$ cat src/rtl/pid_pwm_fan_driver.sv
// Fan PWM stage behind the PID core: clamp/quantize, period-aligned duty updates, spin-up kick.
// Optional feature macro PWM_MIN_DUTY_EN raises nonzero duties below MIN_DUTY to MIN_DUTY.
module pid_pwm_fan_driver #(
  parameter int ADC_BITWIDTH = 8,
  parameter int PWM_BITWIDTH = 4,
  parameter int PRESCALE     = 16,
  parameter int KICK_PERIODS = 8,
  parameter int MIN_DUTY     = 3
) (
  input  logic                    clk_i,
  input  logic                    rst_i,
  input  logic                    pid_valid_i,
  input  logic [ADC_BITWIDTH:0]   pid_val_i,
  input  logic                    enable_i,
  output logic                    pwm_o,
  output logic [PWM_BITWIDTH-1:0] duty_o,
  output logic                    fan_running_o,
  output logic                    period_end_o
);

  localparam int PRE_W  = (PRESCALE > 1) ? $clog2(PRESCALE) : 1;
  localparam int KICK_W = (KICK_PERIODS > 1) ? $clog2(KICK_PERIODS) : 1;
  localparam logic [PRE_W-1:0]        PRE_LAST  = PRE_W'(PRESCALE - 1);
  localparam logic [PWM_BITWIDTH-1:0] PWM_LAST  = PWM_BITWIDTH'((2 ** PWM_BITWIDTH) - 2);
  localparam logic [KICK_W-1:0]       KICK_LOAD = KICK_W'(KICK_PERIODS - 1);

  typedef enum logic [1:0] {IDLE, KICK, RUN} state_t;

  state_t                  state, state_next;
  logic [PRE_W-1:0]        pre_cnt;
  logic [PWM_BITWIDTH-1:0] pwm_cnt;
  logic [PWM_BITWIDTH-1:0] pending;
  logic [PWM_BITWIDTH-1:0] duty_active, duty_next;
  logic [KICK_W-1:0]       kick_cnt, kick_next;
  logic                    tick;
  logic                    period_end;

`ifdef PWM_MIN_DUTY_EN
  localparam logic [PWM_BITWIDTH-1:0] MIN_D = PWM_BITWIDTH'(MIN_DUTY);

  function automatic logic [PWM_BITWIDTH-1:0] eff(input logic [PWM_BITWIDTH-1:0] p);
    if ((p != '0) && (p < MIN_D)) return MIN_D;
    return p;
  endfunction
`else
  function automatic logic [PWM_BITWIDTH-1:0] eff(input logic [PWM_BITWIDTH-1:0] p);
    return p;
  endfunction
`endif

  // Low PID bits are dropped by truncation; MIN_DUTY matters only with the min-duty option.
  logic unused_bits;
  assign unused_bits = ^{pid_val_i[ADC_BITWIDTH-PWM_BITWIDTH-1:0], (MIN_DUTY != 0)};

  assign tick       = (pre_cnt == PRE_LAST);
  assign period_end = tick && (pwm_cnt == PWM_LAST);
  assign duty_o     = duty_active;

  always_comb begin
    state_next = state;
    duty_next  = duty_active;
    kick_next  = kick_cnt;
    if (!enable_i) begin
      state_next = IDLE;
      duty_next  = '0;
      kick_next  = '0;
    end else if (period_end) begin
      case (state)
        IDLE: begin
          duty_next = '0;
          if (pending != '0) begin
            state_next = KICK;
            duty_next  = '1;
            kick_next  = KICK_LOAD;
          end
        end
        KICK: begin
          if (kick_cnt != '0) begin
            kick_next = kick_cnt - 1'b1;
          end else if (pending == '0) begin
            state_next = IDLE;
            duty_next  = '0;
          end else begin
            state_next = RUN;
            duty_next  = eff(pending);
          end
        end
        RUN: begin
          if (pending == '0) begin
            state_next = IDLE;
            duty_next  = '0;
          end else begin
            duty_next = eff(pending);
          end
        end
        default: begin
          state_next = IDLE;
          duty_next  = '0;
        end
      endcase
    end
  end

  // Counters free-run regardless of enable so period boundaries stay on a fixed grid.
  always_ff @(posedge clk_i) begin
    if (rst_i) begin
      pre_cnt       <= '0;
      pwm_cnt       <= '0;
      pending       <= '0;
      state         <= IDLE;
      duty_active   <= '0;
      kick_cnt      <= '0;
      fan_running_o <= 1'b0;
      pwm_o         <= 1'b0;
      period_end_o  <= 1'b0;
    end else begin
      pre_cnt <= tick ? '0 : pre_cnt + 1'b1;
      if (tick) begin
        pwm_cnt <= (pwm_cnt == PWM_LAST) ? '0 : pwm_cnt + 1'b1;
      end
      if (!enable_i) begin
        pending <= '0;
      end else if (pid_valid_i) begin
        pending <= pid_val_i[ADC_BITWIDTH] ? '0 : pid_val_i[ADC_BITWIDTH-1 -: PWM_BITWIDTH];
      end
      state         <= state_next;
      duty_active   <= duty_next;
      kick_cnt      <= kick_next;
      fan_running_o <= (state_next != IDLE);
      pwm_o         <= enable_i && (state != IDLE) && (pwm_cnt < duty_active);
      period_end_o  <= period_end;
    end
  end

endmodule

$ cat config.mk
export PLATFORM = asap7
export DESIGN_NAME = pid_pwm_fan_driver
export DESIGN_NICKNAME = d
export VERILOG_FILES = /design/src/rtl/pid_pwm_fan_driver.sv
export SDC_FILE = /design/constraint.sdc
export NUM_CORES = 1
export LEC_CHECK = 0
export BUFFER_PORTS_ARGS = -buffer_cell BUFx2_ASAP7_75t_R
export CAP_MARGIN = 30
export CORE_MARGIN = 1.2
export CORE_UTILIZATION = 55
export CORNER = TC
export CTS_BUF_LIST = BUFx4_ASAP7_75t_R BUFx8_ASAP7_75t_R
export DETAILED_ROUTE_END_ITERATION = 8
export PLACE_DENSITY = 0.81
export SLEW_MARGIN = 15
export SYNTH_ARGS = -nofsm -noshare
export SYNTH_HDL_FRONTEND = slang
export SYNTH_SLANG_ARGS = --single-unit
$ cat constraint.sdc
# times in ps, capacitances in fF
create_clock -name clk_i -period 310 [get_ports clk_i]
set_input_delay 15.5 -clock clk_i [delete_from_list [all_inputs] [get_ports clk_i]]
set_output_delay 15.5 -clock clk_i [all_outputs]
set_load 5 [all_outputs]
==> results.md, run 1 <==
Status:
- The run finished with clean final reports.

Setup path:
- For the worst setup path, the data arrival time is 316 ps.
- STA classifies the critical path startpoint as a register.
- The launching point of the worst reg2reg path is pre_cnt[0].
- The slowest stage of the critical path is the DFFHQNx1 cell.
- STA puts the critical path data required time at 362 ps.
- Setup slack on the worst reg-to-reg path comes out at 46 ps.
- The critical path is of the reg2reg type.
- The endpoint type of the worst setup path is a register.
- The endpoint of the most critical register-to-register path is kick_cnt[1].
- The biggest fanout along the worst timing path is 8.
- The critical path goes through OR4x1 > OR3x1 > OR5x1 > OA211x2.
- The longest individual stage delay on the worst path is 70 ps.
- The number of cells on the worst reg-to-reg path is 4.

Synth:
- Counting every net in the synthesized netlist gives 146.
- Of the synthesized area, sequential elements account for 39.4%.
- The netlist area before placement is 17.7 um2.
- The total number of yosys warnings is 1.
- After synthesis, the netlist uses 29 different library cells.
- Synthesis produced 133 cells.
- The flop and latch count out of synthesis is 24.
- The average cell area after synthesis is 0.133 um2.

Power:
- The power per standard cell area is 7770 nW/um2.
- The completed layout was analyzed and its total power is 161 uW.
- The largest vdd supply drop is slightly above 0.005 V.
- The static power due to leakage is 18.8 nW.

GRT:
- The aggregate global-route resource usage is 5.56%.
- The largest net degree at the start of global routing is 14.
- The via count of the first global-routing pass is 1174.
- The residual overflow from global routing is 0.
- The first global-routing pass estimated ~500 um of wire.

Final layout:
- The top cell types in the final layout, fill and taps aside, are DFFHQNx1 (24), BUFx2 (21), INVx1 (19).
- The most common library cell in the layout ignoring fill and taps is DFFHQNx1.
- 0 antenna diodes ended up in the layout.
- Fill cells in the final layout number approximately 150.
- The synthesis-to-layout area growth is 17.0%.
- The final instance area is 20.8 um2.
- The post-route netlist has approximately 39% of its cells at a drive strength greater than 1.
- The total number of nets in the final design is 171.
- The post-route non-filler standard cell count is 197.

STA:
- The ratio of final minimum period to clock period is 85.2%.
- The slew of the pin with the lowest slew margin is 77.2 ps.
- The timing-limited maximum frequency is 3790 MHz.
- The final number of hold-violating endpoints is 0.
- The worst path needs 264 ps of the cycle, external delays included.
- The setup TNS is 0 ps.
- For the final database, setup skew stands at 3.00 ps.
- The total of endpoints with negative setup slack in the final report is 0.
- In this run the tightest slew margin relative to its limit is between 70% and 80%.
- The number of pins with negative max-slew slack in the final report was 0.
- Setup repair after global routing left no endpoint under its margin.

Floorplanning:
- For this configuration, the core starts out at a cell density of between 50% and 60%.
- The floorplan step defined a core boundary enclosing 30.3 um2.
- 20 I/O pins were placed.
- The number of rows in the core area is 20.
- The die covers between 60 and 70 um2.
- The horizontal extent of the die is about 8 um.
- The y dimension of the die is 8.08 um.

Routing:
- Dividing the detail-routed via count by the number of cells gives 6.03.
- The starting DRC count in detailed routing is 7.
- Wires add up to roughly 290 um.
- The remaining number of nets flagged by the antenna check after routing is 0.
- The number of design rule violations left after detail routing is 0.
- Summing over every cut layer, the via total after detailed routing is 1188.
- The first detailed-routing pass ran for 2 iterations.
- Dividing the detail-routed wire length by the instance count gives 1.48 um.

Clock network:
- Buffers added to address setup during post-CTS repair amount to 0.
- The clock passes through at most 2 buffers.
- TritonCTS built the clock tree.
- The later pin in the worst-skew pair is clocked with a latency of 54 ps.
- The number of sinks driven by the clock tree is 24.
- The H-tree depth is 1.
- The cell chosen for the clock root is BUFx4.
- Counting the buffers created by CTS gives 3.
- The number of gates resized after CTS is 0.
- Buffers inserted to repair hold after CTS numbered 6.
- After clock tree synthesis, the clock-pin slew on the worst setup and hold paths is 24 ps.

Placed design:
- Port buffering added 15 buffers.
- The cell area after placement is approximately 20 um2.
- Routability-driven placement finished with a final weighted congestion of between 0.4 and 0.5.
- The number of cells after detailed placement is roughly 190.
- The half-perimeter wire length after placement is approximately 230 um.

Hold path:
- The worst hold path begins at rst_i.
- The worst hold path was traced through 3 stages.
- The worst hold path belongs to the class in2reg.
- The worst hold path endpoint is pwm_cnt[0].

Job:
- The max capacitance violation total is 0.
[synthesized netlist by cell type]
cell       n  area [um2]
BUFx6f     2       0.292
AND4x1     1       0.102
INVx1     19       0.831
OR3x1      7       0.612
OR4x1      2       0.204
OA31x2     1       0.219
OR2x2      5       0.437
AO21x1     1      0.0875
OR4x2      1       0.117
NOR2x1     8       0.700
AO221x1    2       0.292
OA21x2     9       0.919
AO22x1     2       0.262
NAND2x1    7       0.612
AOI221x1   4       0.816
AND2x2     7       0.612
XOR2x2     1       0.160
DFFHQNx1  24        7.00
AO211x2    1       0.233
OAI21x1    2       0.233
BUFx2      3       0.219
NOR3x1     4       0.642
AND3x1     9       0.787
OA33x2     1       0.146
OR5x1      1       0.117
AOI21x1    2       0.233
OR2x4      1       0.117
XNOR2x2    1       0.160
OA211x2    5       0.583
[critical path: cells and delay by family, from the launching register on]
family / cells / cell delay, ps
DFF: 1 / 70
and+or+nand+nor: 3 / 156
AOI/OAI and AO/OA: 1 / 36
[layer usage]
layer	vias to the layer above	routed length [um]	GRT usage, %
M6	0	0	0
M4	10	19	1.86
M5	0	8	1.71
M1	507	-	-
M2	625	108	10.9
M7	-	0	0
M3	46	155	12.4
[cell families after synthesis]
logic type | synth area share, %
AND/OR/NAND/NOR | 28.5
AO/OA/AOI/OAI | 22.7
flip-flops | 39.4
buffers and inverters | 7.56
XOR/XNOR | 1.81
[per-stage QoR]
| step | hold WS, ps | util [%] | setup slack, ps |
|---|---|---|---|
| CTS | 1.92 | 68.5 | 46.3 |
| floorplan | 38.1 | - | 40.2 |
| detailed placement | 42.8 | 65.4 | 49.1 |
| global placement | 42.4 | 65.4 | 52.8 |
| global route | 2.10 | 68.5 | 42.4 |
| finish | 1.18 | 68.5 | 45.8 |
[worst max-delay path by stage]
stage / cells after the start / end / from
detailed placement: 4 / kick_cnt[1] / pre_cnt[0]
finish: 4 / kick_cnt[1] / pre_cnt[0]
global route: 4 / kick_cnt[1] / pre_cnt[0]
CTS: 4 / kick_cnt[1] / pre_cnt[0]
floorplan: 6 / kick_cnt[1] / pre_cnt[0]
global placement: 4 / kick_cnt[1] / pre_cnt[0]
[registers in the layout, indices dropped and copies added, names as in the netlist]
register       flops
duty_o             4
fan_running_o      1
kick_cnt           3
pending            4
period_end_o       1
pre_cnt            4
pwm_cnt            4
pwm_o              1
state              2
[area by class of cell]
| type | instances | area [um2] | share of cell area (%) |
|---|---|---|---|
| multi-input combinational | 85 | 9.40 | 45.3 |
| sequential | 24 | 7.00 | 33.7 |
| timing repair buffer | 25 | 1.88 | 9.06 |
| tap | 40 | 1.17 | 5.62 |
| inverter | 19 | 0.831 | 4.00 |
| clock buffer | 4 | 0.481 | 2.32 |
[power by group]
group	switching, mW	internal, mW
Sequential	0.00159	0.0926
Clock	0.0273	0.0284
Combinational	0.00544	0.00591
(Power assumes the default switching activity.)
==> run 2, diff against run 1 <==
Clock period 310 ps to 270 ps, I/O delays scaled along.
==> results.md, run 2 (synthesis gave the netlist of run 1 again) <==
Status:
- The run finished with clean final reports.

Clock network:
- The cell chosen for the clock root is BUFx4.
- In this run the deepest clock path goes through 2 buffers.
- The clock insertion delay at the later pin of the skew report is 53 ps.
- The number of sinks driven by the clock tree is 24.
- Counting the buffers created by CTS gives 3.
- Clock-pin slew was measured on the worst setup and hold paths at 24 ps.
- In this run the number of H-tree levels came out at 1.
- The clock tree from TritonCTS is done.
- The number of gates resized after CTS is 0.
- The total setup buffers inserted after CTS is 0.

GRT:
- The wire length of the first global-routing pass is around 500 um.
- The residual overflow from global routing is 0.
- In the global route stage, overall resource usage came out at 5.84%.
- The largest net degree at the start of global routing is 13.
- The via count of the first global-routing pass was 1181.

Floorplanning:
- The starting utilization of the core area is 58.5%.
- From left edge to right edge, the die measures 8.08 um.
- The core region area is just over 30 um2.
- In this run the vertical extent of the chip is about 8.1 um.
- The number of rows in the core area is 20.
- The die covers 65.3 um2.
- Pin placement for this block handled 20 I/O pins.

STA:
- Derived from the worst setup path, the maximum achievable clock frequency is around 4000 MHz.
- The final number of hold-violating endpoints is 0.
- The worst pin sits at a relative slew slack of between 70 and 80%.
- The worst path needs 255 ps of the cycle, external delays included.
- The clock arrives with 2.28 ps of skew.
- Setup slack closes at 14.6 ps.
- The ratio of final minimum period to clock period is a little over nine tenths.
- The number of pins with negative max-slew slack in the final report was 0.
- Setup violations remaining at the end of the flow were counted as 0.
- Setup total negative slack on the finished layout was measured at 0 ps.
- Setup repair after global routing left no endpoint under its margin.
- The slew of the pin with the lowest slew margin is 77.2 ps.

Power:
- Summed over all nets, the switching power comes to between 30 and 40 uW.
- Across the VDD grid, the largest voltage drop is 0.00441 V.
- The power per standard cell area is roughly 8300 nW/um2.
- Of the total power, registers draw 62.2%.
- Overall power consumption after layout is estimated at 173 uW.
- The static power due to leakage is between 15 and 20 nW.
- In this run switching power makes up 22.0% of total power.
- The clock network fraction of total power is 29.1%.
- The cell-internal power is 135 uW.
- Combinational logic is responsible for between 8 and 9% of the overall power.

Routing:
- For this block, wires on M2 add up to 115 um.
- Summed over all layers, the routed wires come to around 290 um.
- The remaining number of nets flagged by the antenna check after routing is 0.
- The wire length on M4 is 16 um.
- The number of design rule violations left after detail routing is 0.
- Wire segments on M3 add up to between 100 and 150 um in the final route.
- After detailed routing, the average wire length per cell comes to roughly 1.4 um.
- The total vias in the final route is approximately 1200.
- For this block, the initial DRC count from the detailed router was 24.
- For this run, the detailed router's first-pass iteration total came to 3.
- After detailed routing, the number of vias per cell comes to 5.99.

Final layout:
- Leaving out fill and tap cells, the most frequent cells in the layout are DFFHQNx1 (24), BUFx2 (22), INVx1 (19).
- The fraction of final layout cells sized beyond drive strength 1 is 40.6%.
- The synthesis-to-layout area growth is 17.9%.
- The fraction of the core area covered by cells at the end of the flow is 69.0%.
- The post-route non-filler standard cell count is 200.
- The total of fill cells in the finished design is 160.
- The most common library cell in the layout ignoring fill and taps is DFFHQNx1.
- For this run, the post-layout net count is 175.
- The number of diodes is 0.

Placed design:
- The count of buffers added on input and output ports is 15.
- The number of cells after detailed placement is 190.
- Prior to clock tree synthesis, the placed netlist has a worst setup slack of 18.1 ps.
- The half-perimeter wire length after placement is between 200 and 250 um.
- At the end of routability-driven placement, the weighted congestion stood at 0.454.

Setup path:
- The longest individual stage delay on the worst path is 64 ps.
- The signal on the critical path passes through OR4x1 > OR3x1 > OR5x1 > OA211x2.
- STA classifies the critical path startpoint as a register.
- STA classifies the critical path endpoint as a register.
- The critical path data required time is 321 ps.
- The biggest fanout along the worst timing path is 8.
- The critical path in this run is classified as reg2reg.
- The critical path's slowest cell is DFFHQNx1.
- For the worst setup path, the data arrival time is 306 ps.

Job:
- The tool flagged a number of max-cap violations equal to 0.

Hold path:
- In this run the worst hold path is classified as in2reg.
==> run 2: cell count changes in the layout (fill, tap and decap cells not counted), sizes merged <==
| cell | before | now |
|---|---|---|
| BUF | 29 | 32 |
==> run 2: layout make-up <==
class	instances	area, um2	share of cell area (%)
flip-flops and latches	24	7.00	33.4
repair buffers	29	2.22	10.6
clock buffers	3	0.306	1.46
well taps	40	1.17	5.57
inverters	19	0.831	3.97
multi-input cells	85	9.40	44.9
==> run 2: final timing paths <==
path                                 start          end  slack [ps]  cells past startpoint
worst max-delay path            pre_cnt[2]  kick_cnt[1]          15                      4
worst min-delay path              enable_i    duty_o[3]           4                      3
worst max register to register  pre_cnt[2]  kick_cnt[1]          15                      4
worst min register to register   duty_o[2]    duty_o[2]          61                      1
==> run 2: power groups by stage <==
stage | Combinational [mW] | Sequential [mW] | Clock (mW)
2_1_floorplan | 0.00909 | 0.112 | 0
3_5_place_dp | 0.0134 | 0.112 | 0
5_1_grt | 0.0159 | 0.107 | 0.0539
3_3_place_gp | 0.0132 | 0.112 | 0
6_report | 0.0151 | 0.107 | 0.0502
4_1_cts | 0.0151 | 0.107 | 0.0504
==> run 2: critical path: cells and delay by family, from the launching register on <==
family           cells  cell delay (ps)
flip-flops           1               64
AO/OA/AOI/OAI        1               36
AND/OR/NAND/NOR      3              153
==> run 2: layer usage <==
metal | up-vias | global-route usage [%] | part of all wire [%]
M6 | 0 | 0 | 0
M2 | 642 | 12.5 | 40
M1 | 514 | - | -
M5 | 0 | 1.71 | 2.4
M3 | 31 | 11.9 | 51
M4 | 11 | 2.29 | 5.6
M7 | - | 0 | 0
==> run 2: what timing repair did <==
item | 4_1_cts | 5_1_grt
setup endpoints to repair | 0 | 0
endpoints found under the hold margin | 7 | 0
hold buffers | 7 | 0
==> run 2: stage by stage <==
stage | area, um2 | hold slack, ps
after floorplan | 17.7 | 36.1
after global placement | 20.1 | 40.2
after detailed placement | 20.1 | 40.8
after CTS | 20.9 | 4.22
after global routing | 20.9 | 5.41
final | 20.9 | 4.27
==> run 3, diff against run 2 <==
Settings changed: MAX_ROUTING_LAYER set to M5.
==> results.md, run 3 (synthesis gave the netlist of run 1 again) <==
Status:
- The run finished with clean final reports.

STA:
- For this run, the top clock speed supported by timing is slightly below 4000 MHz.
- Counting I/O delays and the setup requirement, the final critical path takes around 260 ps.
- The normalized max-slew margin is 75.9%.
- At the pin with the least slew margin, the transition time is approximately 77 ps.
- Across the routed clock network, the largest skew measured is around 3.8 ps.
- Setup violations remaining at the end of the flow were counted as 0.
- Setup repair after global routing left no endpoint under its margin.
- The number of pins with negative max-slew slack in the final report was 0.
- The setup TNS is 0 ps.
- The final number of hold-violating endpoints is 0.
- The final critical path takes up 95.2% of the cycle.

Clock network:
- The clock drives 24 sinks.
- The longest clock path from root to sink contains 2 buffers.
- Buffers inserted during clock tree synthesis total 3.
- The cell chosen for the clock root is BUFx4.
- In this run the post-CTS setup repair buffer count came out at 0.
- The clock insertion delay at the later pin of the skew report is 54 ps.
- The H-tree depth is 1.
- After clock tree synthesis, the clock-pin slew on the worst setup and hold paths is about 26 ps.
- TritonCTS built the clock tree.

Routing:
- The starting DRC count in detailed routing is 29.
- For this block, wires on M2 add up to 112 um.
- The total vias in the final route is between 1000 and 1500.
- The total length of routed wires is 280 um.
- In the routed design, unresolved DRC markers number 0.
- Dividing the detail-routed via count by the number of cells gives 6.08.
- After detailed routing, the average wire length per cell comes to 1.40 um.
- The count of nets left with antenna violations once routing finished came out at 0.
- The wire length on M4 is 17 um.
- The number of detailed-routing iterations run before antenna repair is 3.
- Wire segments on M3 add up to 142 um in the final route.
- The top layer used by detailed routing is M5.

Hold path:
- The path class of the tightest hold or removal check is in2reg.
- The startpoint identified for the worst hold timing path is enable_i.
- The worst hold path terminates at duty_o[3].
- The number of cells on the worst hold path is 3.

Setup path:
- The biggest fanout along the worst timing path is 8.
- In this run the register-to-register setup slack is 13 ps.
- At the worst endpoint, the arrival time is 308 ps.
- The worst setup path is launched from a register.
- The critical path buffer and inverter count is 0.
- The worst register-to-register path has a depth of 4.
- Traced cell by cell, the critical path runs through OR4x1 > OR3x1 > OR5x1 > OA211x2.
- The endpoint type of the worst setup path is a register.
- The critical path data required time is approximately 320 ps.
- The endpoint of the most critical register-to-register path is kick_cnt[1].
- The kind of cell with the highest combined delay along the critical path is simple AND/OR/NAND/NOR gates.
- The slowest stage of the critical path belongs to the cell DFFHQNx1.
- The startpoint identified for the worst register-to-register timing path is pre_cnt[2].
- The worst setup path is of the reg2reg kind.
- On the worst path, the slowest cell contributes a delay of approximately 63 ps.

GRT:
- Global routing used 7.41% of the available tracks across all layers.
- The via count of the first global-routing pass came to 1208.
- The residual overflow from global routing is 0.
- Entering global routing, the biggest net connects 14 pins.
- The wire length of the first global-routing pass is 499 um.

Final layout:
- The fraction of final layout cells sized beyond drive strength 1 is 40.6%.
- Leaving out fill and tap cells, the most frequent cell in the layout is DFFHQNx1.
- 0 antenna diodes ended up in the layout.
- Counting the fill cells in the layout gives 155.
- Compared with the post-synthesis result, the final layout area differs by 18.5%.
- Leaving out fill and tap cells, the most frequent cells in the layout are DFFHQNx1 (24), BUFx2 (21), INVx1 (19).
- The total number of nets in the final design is between 150 and 200.
- The finished layout holds 200 standard cells, fillers aside.

Power:
- In this run the power density over the cells is around 9000 nW/um2.
- The static power due to leakage is ~19 nW.
- Across the VDD grid, the largest voltage drop is 0.00685 V.

Floorplanning:
- The number of top-level pins is 20.
- For this configuration, the core starts out at a cell density of 58.5%.
- From left edge to right edge, the die measures 8.08 um.
- The full die area is 65.3 um2.
- The number of rows in the core area is 20.
- The floorplan step defined a core boundary enclosing 30.3 um2.
- The y dimension of the die is roughly 8 um.

Placed design:
- The number of cells after detailed placement is 190.
- The half-perimeter wire length after placement is 226 um.
- The global placer's final weighted congestion is ~0.5.
- The count of buffers added on input and output ports is 15.

Job:
- The max capacitance violation total is 0.
## run 3: cell types whose count changed in the layout (fill, tap and decap cells not counted)
cell,previous run,this run
BUFx2,22,21
BUFx8,0,1
## run 3: repair_timing
| item | CTS | global route |
|---|---|---|
| endpoints found under the hold margin | 9 | 0 |
| resized for setup | 0 | 0 |
| hold buffers | 6 | 0 |
| setup endpoints to repair | 0 | 0 |
## run 3: how the worst max path moves through the flow
stage          depth (start not counted)        from           to
4_1_cts                                4  pre_cnt[2]  kick_cnt[1]
6_report                               4  pre_cnt[2]  kick_cnt[1]
5_1_grt                                4  pre_cnt[2]  kick_cnt[1]
3_3_place_gp                           4  pre_cnt[2]  kick_cnt[1]
2_1_floorplan                          6  pre_cnt[0]  kick_cnt[1]
3_5_place_dp                           4  pre_cnt[2]  kick_cnt[1]
## run 3: report_power, final
group / internal, mW / total [mW] / switching, mW
logic: 0.00773 / 0.0148 / 0.00706
registers: 0.106 / 0.107 / 0.00103
clock network: 0.0326 / 0.0641 / 0.0315
## run 3: worst reg2reg max path, stage delays in order, from the launching register on
cell and delay (ps):
DFFHQNx1 63, OR4x1 47, OR3x1 55, OR5x1 53, OA211x2 37
## run 3: per-stage QoR
stage	setup WS (ps)	cell area, um2	power (mW)	hold WS [ps]	util, %
floorplan	0.205	17.7	0.122	36.1	-
global placement	21.0	20.1	0.125	40.2	66.3
detailed placement	15.6	20.1	0.125	40.6	66.3
CTS	13.2	21.0	0.187	2.43	69.3
global route	7.54	21.0	0.191	3.80	69.3
finish	13.0	21.0	0.186	1.57	69.3
## run 3: layout make-up
type | instances | area [um2] | area share, %
multi-input combinational | 85 | 9.40 | 44.7
inverter | 19 | 0.831 | 3.95
tap | 40 | 1.17 | 5.55
clock buffer | 4 | 0.481 | 2.29
sequential | 24 | 7.00 | 33.3
timing repair buffer | 28 | 2.14 | 10.2
## run 3: metal layers
| layer | global-route usage, % | vias up |
|---|---|---|
| M5 | 2.03 | 0 |
| M3 | 12.1 | 46 |
| M1 | - | 513 |
| M4 | 1.67 | 11 |
| M7 | - | - |
| M2 | 11.8 | 646 |
| M6 | - | 0 |
